File: src/rtl/seg_timing_ctrl_if.sv
// Control/status bundle for seg_timing_ctrl: segment switch requests in, playback position out.
interface seg_timing_ctrl_if #(
  parameter int NUM_SEGMENTS = 4,
  parameter int CYCLE_WIDTH  = 16,
  parameter int SEG_WIDTH    = $clog2(NUM_SEGMENTS)
);
  logic                             set;
  logic [SEG_WIDTH-1:0]             req_segment;
  logic                             deferred;
  logic [NUM_SEGMENTS*CYCLE_WIDTH-1:0] cycle_in;
  logic [NUM_SEGMENTS*32-1:0]       freq_div_in;
  logic [31:0]                      rep;
  logic [SEG_WIDTH-1:0]             segment;
  logic [CYCLE_WIDTH-1:0]           idx;
  logic                             step;
  logic                             update;
  logic                             pending;
  logic                             stop;
  logic [15:0]                      switch_cnt;

  modport master (
    output set, req_segment, deferred, cycle_in, freq_div_in, rep,
    input  segment, idx, step, update, pending, stop, switch_cnt
  );

  modport slave (
    input  set, req_segment, deferred, cycle_in, freq_div_in, rep,
    output segment, idx, step, update, pending, stop, switch_cnt
  );
endinterface

File: src/rtl/seg_timing_ctrl.sv
// Segment playback timer: steps IDX through the active segment's loop, switching immediately or at loop end.
// Optional macro SEG_TIMING_CTRL_SWITCH_CNT_EN enables the saturating completed-switch counter.
module seg_timing_ctrl #(
  parameter int NUM_SEGMENTS = 4,
  parameter int CYCLE_WIDTH  = 16,
  parameter int SEG_WIDTH    = $clog2(NUM_SEGMENTS)
) (
  input logic              clk,
  input logic              rst_n,
  seg_timing_ctrl_if.slave bus
);
  localparam logic [31:0] REP_INF = 32'hFFFF_FFFF;

  typedef enum logic [1:0] {
    ST_STOPPED = 2'd0,
    ST_RUN     = 2'd1,
    ST_WAIT    = 2'd2
  } state_t;

  state_t                 state_q, state_d;
  logic [SEG_WIDTH-1:0]   seg_q, seg_d;
  logic [CYCLE_WIDTH-1:0] idx_q, idx_d;
  logic [31:0]            tick_q, tick_d;
  logic [31:0]            loop_q, loop_d;
  logic                   step_q, step_d;
  logic                   update_q, update_d;
  logic [CYCLE_WIDTH-1:0] act_cycle_q, act_cycle_d;
  logic [31:0]            act_div_q, act_div_d;
  logic [31:0]            act_rep_q, act_rep_d;
  logic [SEG_WIDTH-1:0]   req_seg_q, req_seg_d;
  logic [CYCLE_WIDTH-1:0] req_cycle_q, req_cycle_d;
  logic [31:0]            req_div_q, req_div_d;
  logic [31:0]            req_rep_q, req_rep_d;

  logic                   set_ok;
  logic [CYCLE_WIDTH-1:0] in_cycle;
  logic [31:0]            in_div;
  logic                   tick_wrap;
  logic                   loop_end;

  function automatic logic [31:0] eff_div(input logic [31:0] d);
    return (d == 32'd0) ? 32'd1 : d;
  endfunction

  // A selector matching no configured segment leaves set_ok low, so the SET is dropped.
  always_comb begin
    set_ok   = 1'b0;
    in_cycle = '0;
    in_div   = 32'd1;
    for (int k = 0; k < NUM_SEGMENTS; k++) begin
      if (bus.req_segment == SEG_WIDTH'(k)) begin
        set_ok   = bus.set;
        in_cycle = bus.cycle_in[k*CYCLE_WIDTH +: CYCLE_WIDTH];
        in_div   = eff_div(bus.freq_div_in[k*32 +: 32]);
      end
    end
  end

  always_comb begin
    state_d     = state_q;
    seg_d       = seg_q;
    idx_d       = idx_q;
    tick_d      = tick_q;
    loop_d      = loop_q;
    step_d      = 1'b0;
    update_d    = 1'b0;
    act_cycle_d = act_cycle_q;
    act_div_d   = act_div_q;
    act_rep_d   = act_rep_q;
    req_seg_d   = req_seg_q;
    req_cycle_d = req_cycle_q;
    req_div_d   = req_div_q;
    req_rep_d   = req_rep_q;
    tick_wrap   = (tick_q == act_div_q - 32'd1);
    loop_end    = tick_wrap && (idx_q == act_cycle_q);

    if (state_q != ST_STOPPED) begin
      if (!tick_wrap) begin
        tick_d = tick_q + 32'd1;
      end else begin
        tick_d = 32'd0;
        step_d = 1'b1;
        if (!loop_end) begin
          idx_d = idx_q + CYCLE_WIDTH'(1);
        end else if (state_q == ST_WAIT && !set_ok) begin
          state_d     = ST_RUN;
          seg_d       = req_seg_q;
          act_cycle_d = req_cycle_q;
          act_div_d   = req_div_q;
          act_rep_d   = req_rep_q;
          idx_d       = '0;
          loop_d      = 32'd0;
          update_d    = 1'b1;
        end else if (state_q == ST_RUN && !set_ok &&
                     act_rep_q != REP_INF && loop_q == act_rep_q) begin
          // Final loop done: IDX stays parked on the last sample.
          state_d = ST_STOPPED;
          step_d  = 1'b0;
        end else begin
          idx_d  = '0;
          loop_d = loop_q + 32'd1;
        end
      end
    end

    // A new request outranks whatever the loop end would have done this cycle.
    if (set_ok) begin
      req_seg_d   = bus.req_segment;
      req_cycle_d = in_cycle;
      req_div_d   = in_div;
      req_rep_d   = bus.rep;
      if (!bus.deferred || state_q == ST_STOPPED) begin
        state_d     = ST_RUN;
        seg_d       = bus.req_segment;
        act_cycle_d = in_cycle;
        act_div_d   = in_div;
        act_rep_d   = bus.rep;
        idx_d       = '0;
        tick_d      = 32'd0;
        loop_d      = 32'd0;
        step_d      = 1'b0;
        update_d    = 1'b1;
      end else begin
        state_d = ST_WAIT;
      end
    end
  end

  always_ff @(posedge clk or negedge rst_n) begin
    if (!rst_n) begin
      state_q     <= ST_STOPPED;
      seg_q       <= '0;
      idx_q       <= '0;
      tick_q      <= 32'd0;
      loop_q      <= 32'd0;
      step_q      <= 1'b0;
      update_q    <= 1'b0;
      act_cycle_q <= '0;
      act_div_q   <= 32'd0;
      act_rep_q   <= 32'd0;
      req_seg_q   <= '0;
      req_cycle_q <= '0;
      req_div_q   <= 32'd0;
      req_rep_q   <= 32'd0;
    end else begin
      state_q     <= state_d;
      seg_q       <= seg_d;
      idx_q       <= idx_d;
      tick_q      <= tick_d;
      loop_q      <= loop_d;
      step_q      <= step_d;
      update_q    <= update_d;
      act_cycle_q <= act_cycle_d;
      act_div_q   <= act_div_d;
      act_rep_q   <= act_rep_d;
      req_seg_q   <= req_seg_d;
      req_cycle_q <= req_cycle_d;
      req_div_q   <= req_div_d;
      req_rep_q   <= req_rep_d;
    end
  end

`ifdef SEG_TIMING_CTRL_SWITCH_CNT_EN
  logic [15:0] switch_cnt_q, switch_cnt_d;

  always_comb begin
    switch_cnt_d = switch_cnt_q;
    if (update_d && switch_cnt_q != 16'hFFFF) begin
      switch_cnt_d = switch_cnt_q + 16'd1;
    end
  end

  always_ff @(posedge clk or negedge rst_n) begin
    if (!rst_n) begin
      switch_cnt_q <= 16'd0;
    end else begin
      switch_cnt_q <= switch_cnt_d;
    end
  end

  assign bus.switch_cnt = switch_cnt_q;
`else
  assign bus.switch_cnt = 16'd0;
`endif

  assign bus.segment = seg_q;
  assign bus.idx     = idx_q;
  assign bus.step    = step_q;
  assign bus.update  = update_q;
  assign bus.pending = (state_q == ST_WAIT);
  assign bus.stop    = (state_q == ST_STOPPED);
endmodule

File: src/flat_wrapper.sv
// flat-port wrapper written by rule: the top's interface ports become plain ports
module seg_timing_ctrl_flat 
#(
  parameter int NUM_SEGMENTS = 4,
  parameter int CYCLE_WIDTH  = 16,
  parameter int SEG_WIDTH    = $clog2(NUM_SEGMENTS)
)
  (clk, rst_n, bus_set, bus_req_segment, bus_deferred, bus_cycle_in, bus_freq_div_in, bus_rep, bus_segment, bus_idx, bus_step, bus_update, bus_pending, bus_stop, bus_switch_cnt);
  seg_timing_ctrl_if #(.NUM_SEGMENTS(NUM_SEGMENTS), .CYCLE_WIDTH(CYCLE_WIDTH), .SEG_WIDTH(SEG_WIDTH)) bus_i ();
  input logic clk;
  input logic rst_n;
  input wire logic [$bits(bus_i.set)-1:0] bus_set;
  input wire logic [$bits(bus_i.req_segment)-1:0] bus_req_segment;
  input wire logic [$bits(bus_i.deferred)-1:0] bus_deferred;
  input wire logic [$bits(bus_i.cycle_in)-1:0] bus_cycle_in;
  input wire logic [$bits(bus_i.freq_div_in)-1:0] bus_freq_div_in;
  input wire logic [$bits(bus_i.rep)-1:0] bus_rep;
  output wire logic [$bits(bus_i.segment)-1:0] bus_segment;
  output wire logic [$bits(bus_i.idx)-1:0] bus_idx;
  output wire logic [$bits(bus_i.step)-1:0] bus_step;
  output wire logic [$bits(bus_i.update)-1:0] bus_update;
  output wire logic [$bits(bus_i.pending)-1:0] bus_pending;
  output wire logic [$bits(bus_i.stop)-1:0] bus_stop;
  output wire logic [$bits(bus_i.switch_cnt)-1:0] bus_switch_cnt;
  assign bus_i.set = bus_set;
  assign bus_i.req_segment = bus_req_segment;
  assign bus_i.deferred = bus_deferred;
  assign bus_i.cycle_in = bus_cycle_in;
  assign bus_i.freq_div_in = bus_freq_div_in;
  assign bus_i.rep = bus_rep;
  assign bus_segment = bus_i.segment;
  assign bus_idx = bus_i.idx;
  assign bus_step = bus_i.step;
  assign bus_update = bus_i.update;
  assign bus_pending = bus_i.pending;
  assign bus_stop = bus_i.stop;
  assign bus_switch_cnt = bus_i.switch_cnt;
  seg_timing_ctrl #(.NUM_SEGMENTS(NUM_SEGMENTS), .CYCLE_WIDTH(CYCLE_WIDTH), .SEG_WIDTH(SEG_WIDTH)) u_core (.clk(clk), .rst_n(rst_n), .bus(bus_i));
endmodule
File: config.mk
export PLATFORM = ihp-sg13g2
export DESIGN_NAME = seg_timing_ctrl_flat
export DESIGN_NICKNAME = d
export VERILOG_FILES = /design/src/rtl/seg_timing_ctrl_if.sv /design/src/rtl/seg_timing_ctrl.sv /design/src/flat_wrapper.sv
export SDC_FILE = /design/constraint.sdc
export NUM_CORES = 1
export LEC_CHECK = 0
export ABC_AREA = 0
export BUFFER_PORTS_ARGS = -buffer_cell sg13g2_buf_2
export CORE_MARGIN = 20
export CORE_UTILIZATION = 30
export CTS_CLUSTER_DIAMETER = 50
export DETAILED_ROUTE_END_ITERATION = 10
export PLACE_DENSITY = 0.54
export SETUP_SLACK_MARGIN = 0.2
export SLEW_MARGIN = 20
export SYNTH_ARGS = -nofsm -noshare
export SYNTH_HDL_FRONTEND = slang
export SYNTH_SLANG_ARGS = --single-unit
File: constraint.sdc
create_clock -name clk -period 6.2 [get_ports clk]
set_clock_uncertainty 0.15 [all_clocks]
set_input_delay 0.31 -clock clk [delete_from_list [all_inputs] [get_ports clk]]
set_output_delay 0.31 -clock clk [all_outputs]
set_load 0.01 [all_outputs]
==> flow_summary.ini, run 1 <==
[cts]
cts_tree = built
clk_path_buf_depth = 3
holdBufCountCts = 0
cts_resized = 0
htree_levels = 3
cts_setup_buffers = 0
clk_pin_slew_ps = 20
clk_latency_ps = 270
cts_root_buffer = buf_16
cts.sinks = 248
cts-buffers-inserted = 49

[setup_path]
reg2reg_to = u_core.act_cycle_q[0]
cp.required_ps = 6200
start_kind = register
rrSetupSlack_ps = 2260
crit_fanout = 8
worst_ep_arrival_time_ps = 3930
cp-end-kind = register
worstReg2RegStart = u_core.act_div_q[9]
crit_type = reg -> reg
r2r_cells = 12

[sta]
report.final.slew_viol_count = 0
fin_crit_ps = 3940
drv_fanout = 0
tightestPinTransition_ps = 723
finalCritPeriodShare_pct = 63.5
timing.slew.headroom_pct = 71.2
tns_ps = 0
hold_viol = 0
fmax_mhz = 254
fin_ws_ps = 2260
report.final.setup_viol = 0
rsz0062_at_grt = no

[routing]
wirelength_um = 61900
drcViolationCount = 0
drtIter0Drc = 514
wl_per_cell_um = 36.4
ant_nets = 0
avgViaCountPerCell = 6.74
drtPass1Iterations = 4
vias = 11455

[layout]
fillers = 5636
antennaDiodeCount = 0
finalNonFillerCells = 1699
fin_nets = 1906
area_growth_pct = 14.7
drive_above_1_share_pct = 19.2

[placed_design]
place_ws_ps = 2290
dp_cells = 1625
hpwl_um = 50300
gp_congestion = 0.538
numPortBuffers = 251

[floorplanning]
rows = 79
tapCellCount = 0
chipWidth_um = 343
start_util_pct = 30.5
fp.dieArea_um2 = 118000
core_um2 = 90400
die_h_um = 343
pin_count = 268

[synthesis]
avgSynthCellArea_um2 = 19.3
synthCells = 1429
synth_area_leaders = dfrbpq_1 44%, mux2_1 17%, mux4_1 6.5%
ys.flop_type = dfrbpq_1
ys_ff_latch = 248
netlist.area_leader.share_pct = 44.1
synth.cell_area_um2 = 27600
yosysSeqAreaShare_pct = 44.1
yosys_warnings = 1
yosysTopAreaCell = dfrbpq_1
synth.distinct_cells = 39

[worst_hold_path]
worstHoldStart = bus_deferred
hold_depth = 3
holdPathEnd = u_core.state_q[1]
hold_class = in -> reg

[global_routing]
grt_pass1_vias = 12436
grt_max_degree = 9
antenna_found_initial = 0
overflow = 0
grt_pass1_wl_um = 92200
grt_use_total_pct = 6.75

[power]
power.leakage_nw = 3890
ir_drop_v = 0.00243
powerDensity_nw_per_um2 = 155

[status]
status = complete, no violations

[flow_run]
max-cap-violations = 0
-- where the power goes --
| group | total, mW | switching, mW | internal (mW) |
|---|---|---|---|
| Clock | 1.87 | 0.564 | 1.30 |
| Combinational | 0.543 | 0.231 | 0.311 |
| Sequential | 2.48 | 0.113 | 2.37 |
-- worst max-delay path by stage --
stage          slack [ps]  depth (start not counted)                start                     to
3_3_place_gp         2460                         12  u_core.act_div_q[9]  u_core.act_cycle_q[9]
4_1_cts              2250                         12  u_core.act_div_q[9]  u_core.act_cycle_q[2]
3_5_place_dp         2290                         12  u_core.act_div_q[9]  u_core.act_cycle_q[2]
5_1_grt              1860                         12  u_core.act_div_q[9]  u_core.act_cycle_q[2]
6_report             2260                         12  u_core.act_div_q[9]  u_core.act_cycle_q[0]
2_1_floorplan        3840                         16  u_core.act_div_q[9]    u_core.act_div_q[0]
-- cell type report --
type / instances / area (um2) / area share, %
Clock buffer: 58 / 2500 / 7.91
Clock inverter: 16 / 109 / 0.344
Inverter: 40 / 220 / 0.694
Multi-Input combinational cell: 958 / 13400 / 42.5
Sequential cell: 248 / 12100 / 38.4
Tie cell: 16 / 116 / 0.367
Timing Repair Buffer: 363 / 3090 / 9.77
-- through the flow --
| step | util [%] | power (mW) | instance area [um2] | hold slack, ps |
|---|---|---|---|---|
| after CTS | 35.0 | 4.91 | 31600 | 19.9 |
| after floorplan | - | 2.87 | 27700 | 126 |
| after global placement | 32.1 | 3.03 | 29000 | 142 |
| after detailed placement | 32.1 | 3.04 | 29000 | 146 |
| after global routing | 35.0 | 5.04 | 31600 | 35.6 |
| final | 35.0 | 4.89 | 31600 | 74.0 |
-- synthesized netlist by cell type (all sizes together) (27+ instances only) --
| cell type | instances |
|---|---|
| xor2 | 80 |
| dfrbpq | 248 |
| nor4 | 70 |
| inv | 40 |
| nor3 | 32 |
| nor2 | 77 |
| nand2 | 43 |
| nand4 | 54 |
| mux2 | 255 |
| nand3 | 35 |
| and2 | 27 |
| a21oi | 40 |
| xnor2 | 40 |
| o21ai | 34 |
| buf | 182 |
| mux4 | 47 |
-- sequential cells by signal, indices dropped and copies added, names as in the netlist, 16 cells and up --
register,count
u_core.loop_q,32
u_core.act_rep_q,32
u_core.req_div_q,32
u_core.bus.idx,16
u_core.tick_q,32
u_core.act_div_q,32
u_core.req_cycle_q,16
u_core.act_cycle_q,16
u_core.req_rep_q,32
-- cells by family (layout without fill, tap and decap cells) --
| family | count (synthesis) | in the layout | synth area share, % |
|---|---|---|---|
| buf+inv | 222 | 477 | 7.15 |
| compound gates | 99 | 99 | 3.59 |
| other cells | 1 | 16 | 0.0263 |
| flops | 248 | 248 | 44.1 |
| mux | 302 | 302 | 23.3 |
| xor+xnor | 120 | 120 | 6.32 |
| simple gates | 437 | 437 | 15.5 |
-- routing by layer --
metal / global-route usage (%) / vias up / routed length (um)
Metal4: 0.00721 / 0 / 1310
Metal2: 16.0 / 5428 / 31700
Metal3: 11.4 / 194 / 28900
Metal5: 0 / - / 0
Metal1: - / 5833 / -
-- cells in the final DEF, fill, tap and decap left out, types with 18 or more instances in the layout --
master / instances
mux2_1: 254
buf_2: 251
dfrbpq_1: 248
buf_1: 112
xor2_1: 80
nor2_1: 77
nor4_1: 67
nand4_1: 54
buf_16: 52
inv_1: 47
mux4_1: 47
nand2_1: 42
xnor2_1: 40
a21oi_1: 40
nand3_1: 35
o21ai_1: 34
nor3_1: 30
and2_1: 27
nand3b_1: 18
-- critical path, stage by stage, from the launching register on --
cell and delay, ps:
dfrbpq_1 220, nor4_1 560, nand3_1 530, nor4_2 280
nand4_1 160, a221oi_1 450, and3_1 250, and2_1 150
buf_1 270, buf_1 260, buf_1 220, mux2_1 200
mux2_1 110
Power figures use the tool's default switching activity.
==> run 2: changes to the inputs <==
--- a/config.mk
+++ b/config.mk
@@ -11,7 +11,7 @@
 export CORE_UTILIZATION = 30
 export CTS_CLUSTER_DIAMETER = 50
 export DETAILED_ROUTE_END_ITERATION = 10
-export PLACE_DENSITY = 0.54
+export PLACE_DENSITY = 0.55
 export SETUP_SLACK_MARGIN = 0.2
 export SLEW_MARGIN = 20
 export SYNTH_ARGS = -nofsm -noshare
==> constraint.sdc (replaced) <==
create_clock -name clk -period 3.5 [get_ports clk]
set_clock_uncertainty 0.15 [all_clocks]
set_input_delay 0.175 -clock clk [delete_from_list [all_inputs] [get_ports clk]]
set_output_delay 0.175 -clock clk [all_outputs]
set_load 0.01 [all_outputs]
==> run 2 against run 1 <==
Worst setup slack lost 1800 ps. Die area is the same. Wire length grew 1.1%. Largest cell class unchanged.
==> flow_summary.ini, run 2 (synthesis results as in run 1) <==
[sta]
finalCritPeriodShare_pct = 85.8
hold_viol = 0
drv_fanout = 0
rsz0062_at_grt = no
tightestPinTransition_ps = 450
tns_ps = 0
report.final.setup_viol = 0
timing.slew.headroom_pct = 82.1
fmax_mhz = 333
report.final.slew_viol_count = 0
fin_crit_ps = 3000
fin_ws_ps = 496

[routing]
highest_layer = Metal4
wl_per_cell_um = 35.5
avgViaCountPerCell = 6.64
drtIter0Drc = 572
dr_wl_metal3_um = 29600
drtPass1Iterations = 4
ant_nets = 0
vias = 11712
wirelength_um = 62600
drcViolationCount = 0
metal4WireLength_um = 1300
drt-metal2-wl_um = 31600

[power]
seqPwrFrac_pct = 47.6
p_sw_mw = 1.70
sw_frac_of_total_pct = 18.5
power_frac_comb_pct = 10.8
internal_power_mw = 7.51
pwr-share-clk_pct = 41.6
power.leakage_nw = 3820
powerDensity_nw_per_um2 = 281
total_power_mw = 9.22
ir_drop_v = 0.00455

[floorplanning]
die_h_um = 343
pin_count = 268
fp.dieArea_um2 = 118000
rows = 79
core_um2 = 90400
start_util_pct = 30.5
chipWidth_um = 343
tapCellCount = 0

[layout]
drive_above_1_share_pct = 19.8
area_growth_pct = 19.2
finalNonFillerCells = 1763
layout_common_cells = 254 x mux2_1, 254 x buf_2, 248 x dfrbpq_1, 122 x buf_1, 80 x xor2_1
fillers = 5632
fin_nets = 1960
antennaDiodeCount = 0

[flow_run]
max-cap-violations = 0

[cts]
cts.sinks = 248
clk_latency_ps = 280
cts_root_buffer = buf_16
cts-buffers-inserted = 52
htree_levels = 3
clk_pin_slew_ps = 20
clk_path_buf_depth = 3
cts_tree = built

[setup_path]
cpPeakStageDelay_ps = 380
crit_family = simple AND/OR/NAND/NOR gates
path_cells = nor4_1 > nand3_1 > buf_1 > nor4_1 > nor4_1 > nor3_1 > and4_1 > buf_1 > nand2_1 > buf_2 > mux2_1 > mux2_1
worst_ep_arrival_time_ps = 3010
crit_type = reg -> reg
cp-end-kind = register
cpMostUsedCell = nor4_1
cp.required_ps = 3510
cp_slowest_cell = nand2_1
crit_buf_inv = 3
crit_fanout = 8
start_kind = register

[placed_design]
dp_cells = 1639
place_ws_ps = 436
hpwl_um = 50500
numPortBuffers = 251
gp_congestion = 0.552

[global_routing]
antenna_found_initial = 0
grt_max_degree = 9
grt_use_total_pct = 6.76
grt_pass1_vias = 12583
grt_pass1_wl_um = 92600
overflow = 0

[status]
status = complete, no violations

[worst_hold_path]
hold_class = in -> async
## run 2: power by group through the flow
stage               registers, mW  logic (mW)  clock network, mW
floorplan                    4.31       0.776                  0
global placement             4.42       0.952                  0
detailed placement           4.42       0.965                  0
CTS                          4.40       0.999               3.86
global route                 4.43        1.09               3.98
finish                       4.39       0.995               3.83
## run 2: final cells by class
cell class / count / area (um2) / share of cell area [%]
clock inverter: 19 / 138 / 0.420
clock buffer: 68 / 2980 / 9.06
multi-input combinational: 958 / 13400 / 40.9
sequential: 248 / 12100 / 37.0
tie: 16 / 116 / 0.354
inverter: 40 / 220 / 0.669
timing repair buffer: 414 / 3810 / 11.6
## run 2: routing by layer
layer   GRT usage [%]  up-vias
Metal1              -     5945
Metal3           11.3      210
Metal2           16.1     5557
Metal4         0.0757        0
Metal5              0        -
## run 2: what timing repair did
action / CTS / global route
gates resized for setup: 0 / 0
setup buffers: 0 / 3
setup endpoints to repair: 0 / 9
hold endpoints to repair: 65 / 1
hold buffers: 33 / 1
## run 2: metrics by stage
| stage | cell area [um2] | hold slack, ps | utilization [%] |
|---|---|---|---|
| finish | 32800 | 38.1 | 36.3 |
| global route | 32800 | 7.64 | 36.3 |
| CTS | 32800 | 0.928 | 36.3 |
| detailed placement | 29200 | 139 | 32.2 |
| global placement | 29200 | 144 | 32.2 |
| floorplan | 27700 | 122 | - |
## run 2: final timing paths
path	from	to	slack [ps]	cells past startpoint
max	u_core.act_div_q[9]	u_core.act_rep_q[14]	500	12
min	rst_n	u_core.act_div_q[29]	40	1
max reg2reg	u_core.act_div_q[9]	u_core.act_rep_q[14]	500	12
min reg2reg	u_core.req_div_q[0]	u_core.req_div_q[0]	150	2
max in group asynchronous	rst_n	u_core.loop_q[22]	2090	5
min in group clk	bus_cycle_in[25]	u_core.req_cycle_q[9]	110	3
==> run 3: changes to the inputs <==
--- a/config.mk
+++ b/config.mk
@@ -8,10 +8,10 @@
 export ABC_AREA = 0
 export BUFFER_PORTS_ARGS = -buffer_cell sg13g2_buf_2
 export CORE_MARGIN = 20
-export CORE_UTILIZATION = 30
+export CORE_UTILIZATION = 35
 export CTS_CLUSTER_DIAMETER = 50
 export DETAILED_ROUTE_END_ITERATION = 10
-export PLACE_DENSITY = 0.55
+export PLACE_DENSITY = 0.62
 export SETUP_SLACK_MARGIN = 0.2
 export SLEW_MARGIN = 20
 export SYNTH_ARGS = -nofsm -noshare
==> run 3 against run 2 <==
Critical path depth is 1 lower. Worst setup slack better by 36 ps. Register-to-register slack better by 40 ps. Flip-flop and latch count stayed put. Combinational power hardly changed. Die area is 13% lower. Global-route usage is 0.99 points higher. Sequential power hardly changed. First-iteration DRC count is 26% higher. Maximum frequency is 1.2% higher. Non-clock buffer count is 4 lower. Critical endpoint is now u_core.act_div_q[20]. Design area is 0.51% lower.
==> flow_summary.ini, run 3 (synthesis results as in run 1) <==
[worst_hold_path]
hold_class = in -> async

[floorplanning]
core_um2 = 77400
chipWidth_um = 321
pin_count = 268
tapCellCount = 0
rows = 73
fp.dieArea_um2 = 103000
die_h_um = 321
start_util_pct = 35.6

[setup_path]
crit_type = reg -> reg
cp.required_ps = 3500
crit_fanout = 8
cp-end-kind = register
worst_ep_arrival_time_ps = 2970
start_kind = register

[layout]
layout_common_cells = 254 x mux2_1, 252 x buf_2, 248 x dfrbpq_1, 124 x buf_1, 80 x xor2_1
antennaDiodeCount = 0
drive_above_1_share_pct = 19.5
area_growth_pct = 18.6
fin_nets = 1955
final_common_cell = mux2_1
finish.utilization_pct = 42.2
finalInstanceArea_um2 = 32700
finalNonFillerCells = 1757

[routing]
vias = 11751
drtPass1Iterations = 5
dr_wl_metal3_um = 28300
wirelength_um = 62000
drt-metal2-wl_um = 32200
drcViolationCount = 0
ant_nets = 0
metal4WireLength_um = 1460
avgViaCountPerCell = 6.69
drtIter0Drc = 722
wl_per_cell_um = 35.3

[cts]
cts.sinks = 248
cts_root_buffer = buf_16
cts-buffers-inserted = 51
clk_latency_ps = 270
htree_levels = 3
clk_pin_slew_ps = 20
cts_tree = built
cts_resized = 0
clk_path_buf_depth = 3

[sta]
drv_fanout = 0
report.final.setup_viol = 0
finalCritPeriodShare_pct = 84.8
rsz0062_at_grt = no
tns_ps = 0
tightestPinTransition_ps = 621
timing.slew.headroom_pct = 75.2
hold_viol = 0
fin_ws_ps = 531
holdWs_ps = 35.0
report.final.slew_viol_count = 0
fmax_mhz = 337
fin_crit_ps = 2970

[power]
total_power_mw = 9.11
powerDensity_nw_per_um2 = 279
power.leakage_nw = 3030
ir_drop_v = 0.00684

[global_routing]
grt_use_total_pct = 7.75
grt_pass1_wl_um = 92900
antenna_found_initial = 1
grt_pass1_vias = 12468
grt_max_degree = 9
overflow = 0

[status]
status = complete, no violations

[placed_design]
place_area_um2 = 29100
numPortBuffers = 251
gp_congestion = 0.563
place_ws_ps = 574
hpwl_um = 50100
dp_cells = 1639

[flow_run]
max-cap-violations = 0
-- run 3: changes by cell type in the layout (fill, tap and decap cells not counted) --
cell,delta
buf_16,-3
buf_4,-3
buf_1,+2
buf_2,-2
inv_4,+2
buf_8,+1
dlygate4sd3_1,-1
inv_1,-1
inv_2,-1
-- run 3: worst max-delay path, cell delays in order (launching register included) --
cell and delay, ps:
dfrbpq_1 240, nor4_2 360, nand4_1 220, o21ai_1 170, nand4_1 120, nor4_1 240, and4_1 350, and2_1 280
buf_8 150, buf_1 230, mux2_1 230, mux2_1 110
-- run 3: power breakdown --
part | total [mW] | internal [mW] | switching, mW
clock network | 3.72 | 2.64 | 1.08
registers | 4.40 | 4.20 | 0.197
logic | 0.995 | 0.572 | 0.422
total | 9.11 | 7.41 | 1.70
-- run 3: layout make-up --
type,count,area [um2]
tie,16,116
multi-input combinational,958,13400
sequential,248,12100
inverter,40,220
timing repair buffer,410,3750
fill,4548,44700
clock inverter,19,147
clock buffer,66,2860
-- run 3: what timing repair did --
action,4_1_cts,5_1_grt
hold endpoints to repair,65,0
hold buffers,33,0
setup buffers,0,0
-- run 3: layer usage --
layer | up-vias | global-route usage [%] | part of all wire (%)
Metal1 | 5926 | - | -
Metal2 | 5569 | 18.8 | 52
Metal3 | 256 | 12.8 | 46
Metal4 | 0 | 0.0375 | 2.4
Metal5 | - | 0 | 0
-- run 3: worst paths after layout --
path / from / end / slack [ps] / cells after the start
max: u_core.act_div_q[7] / u_core.act_div_q[20] / 530 / 11
min: rst_n / u_core.loop_q[14] / 30 / 1
max reg2reg: u_core.act_div_q[7] / u_core.act_div_q[20] / 530 / 11
min reg2reg: u_core.req_div_q[0] / u_core.req_div_q[0] / 150 / 2
max in group asynchronous: rst_n / u_core.req_rep_q[4] / 2220 / 5
min in group clk: bus_cycle_in[26] / u_core.req_cycle_q[10] / 120 / 3
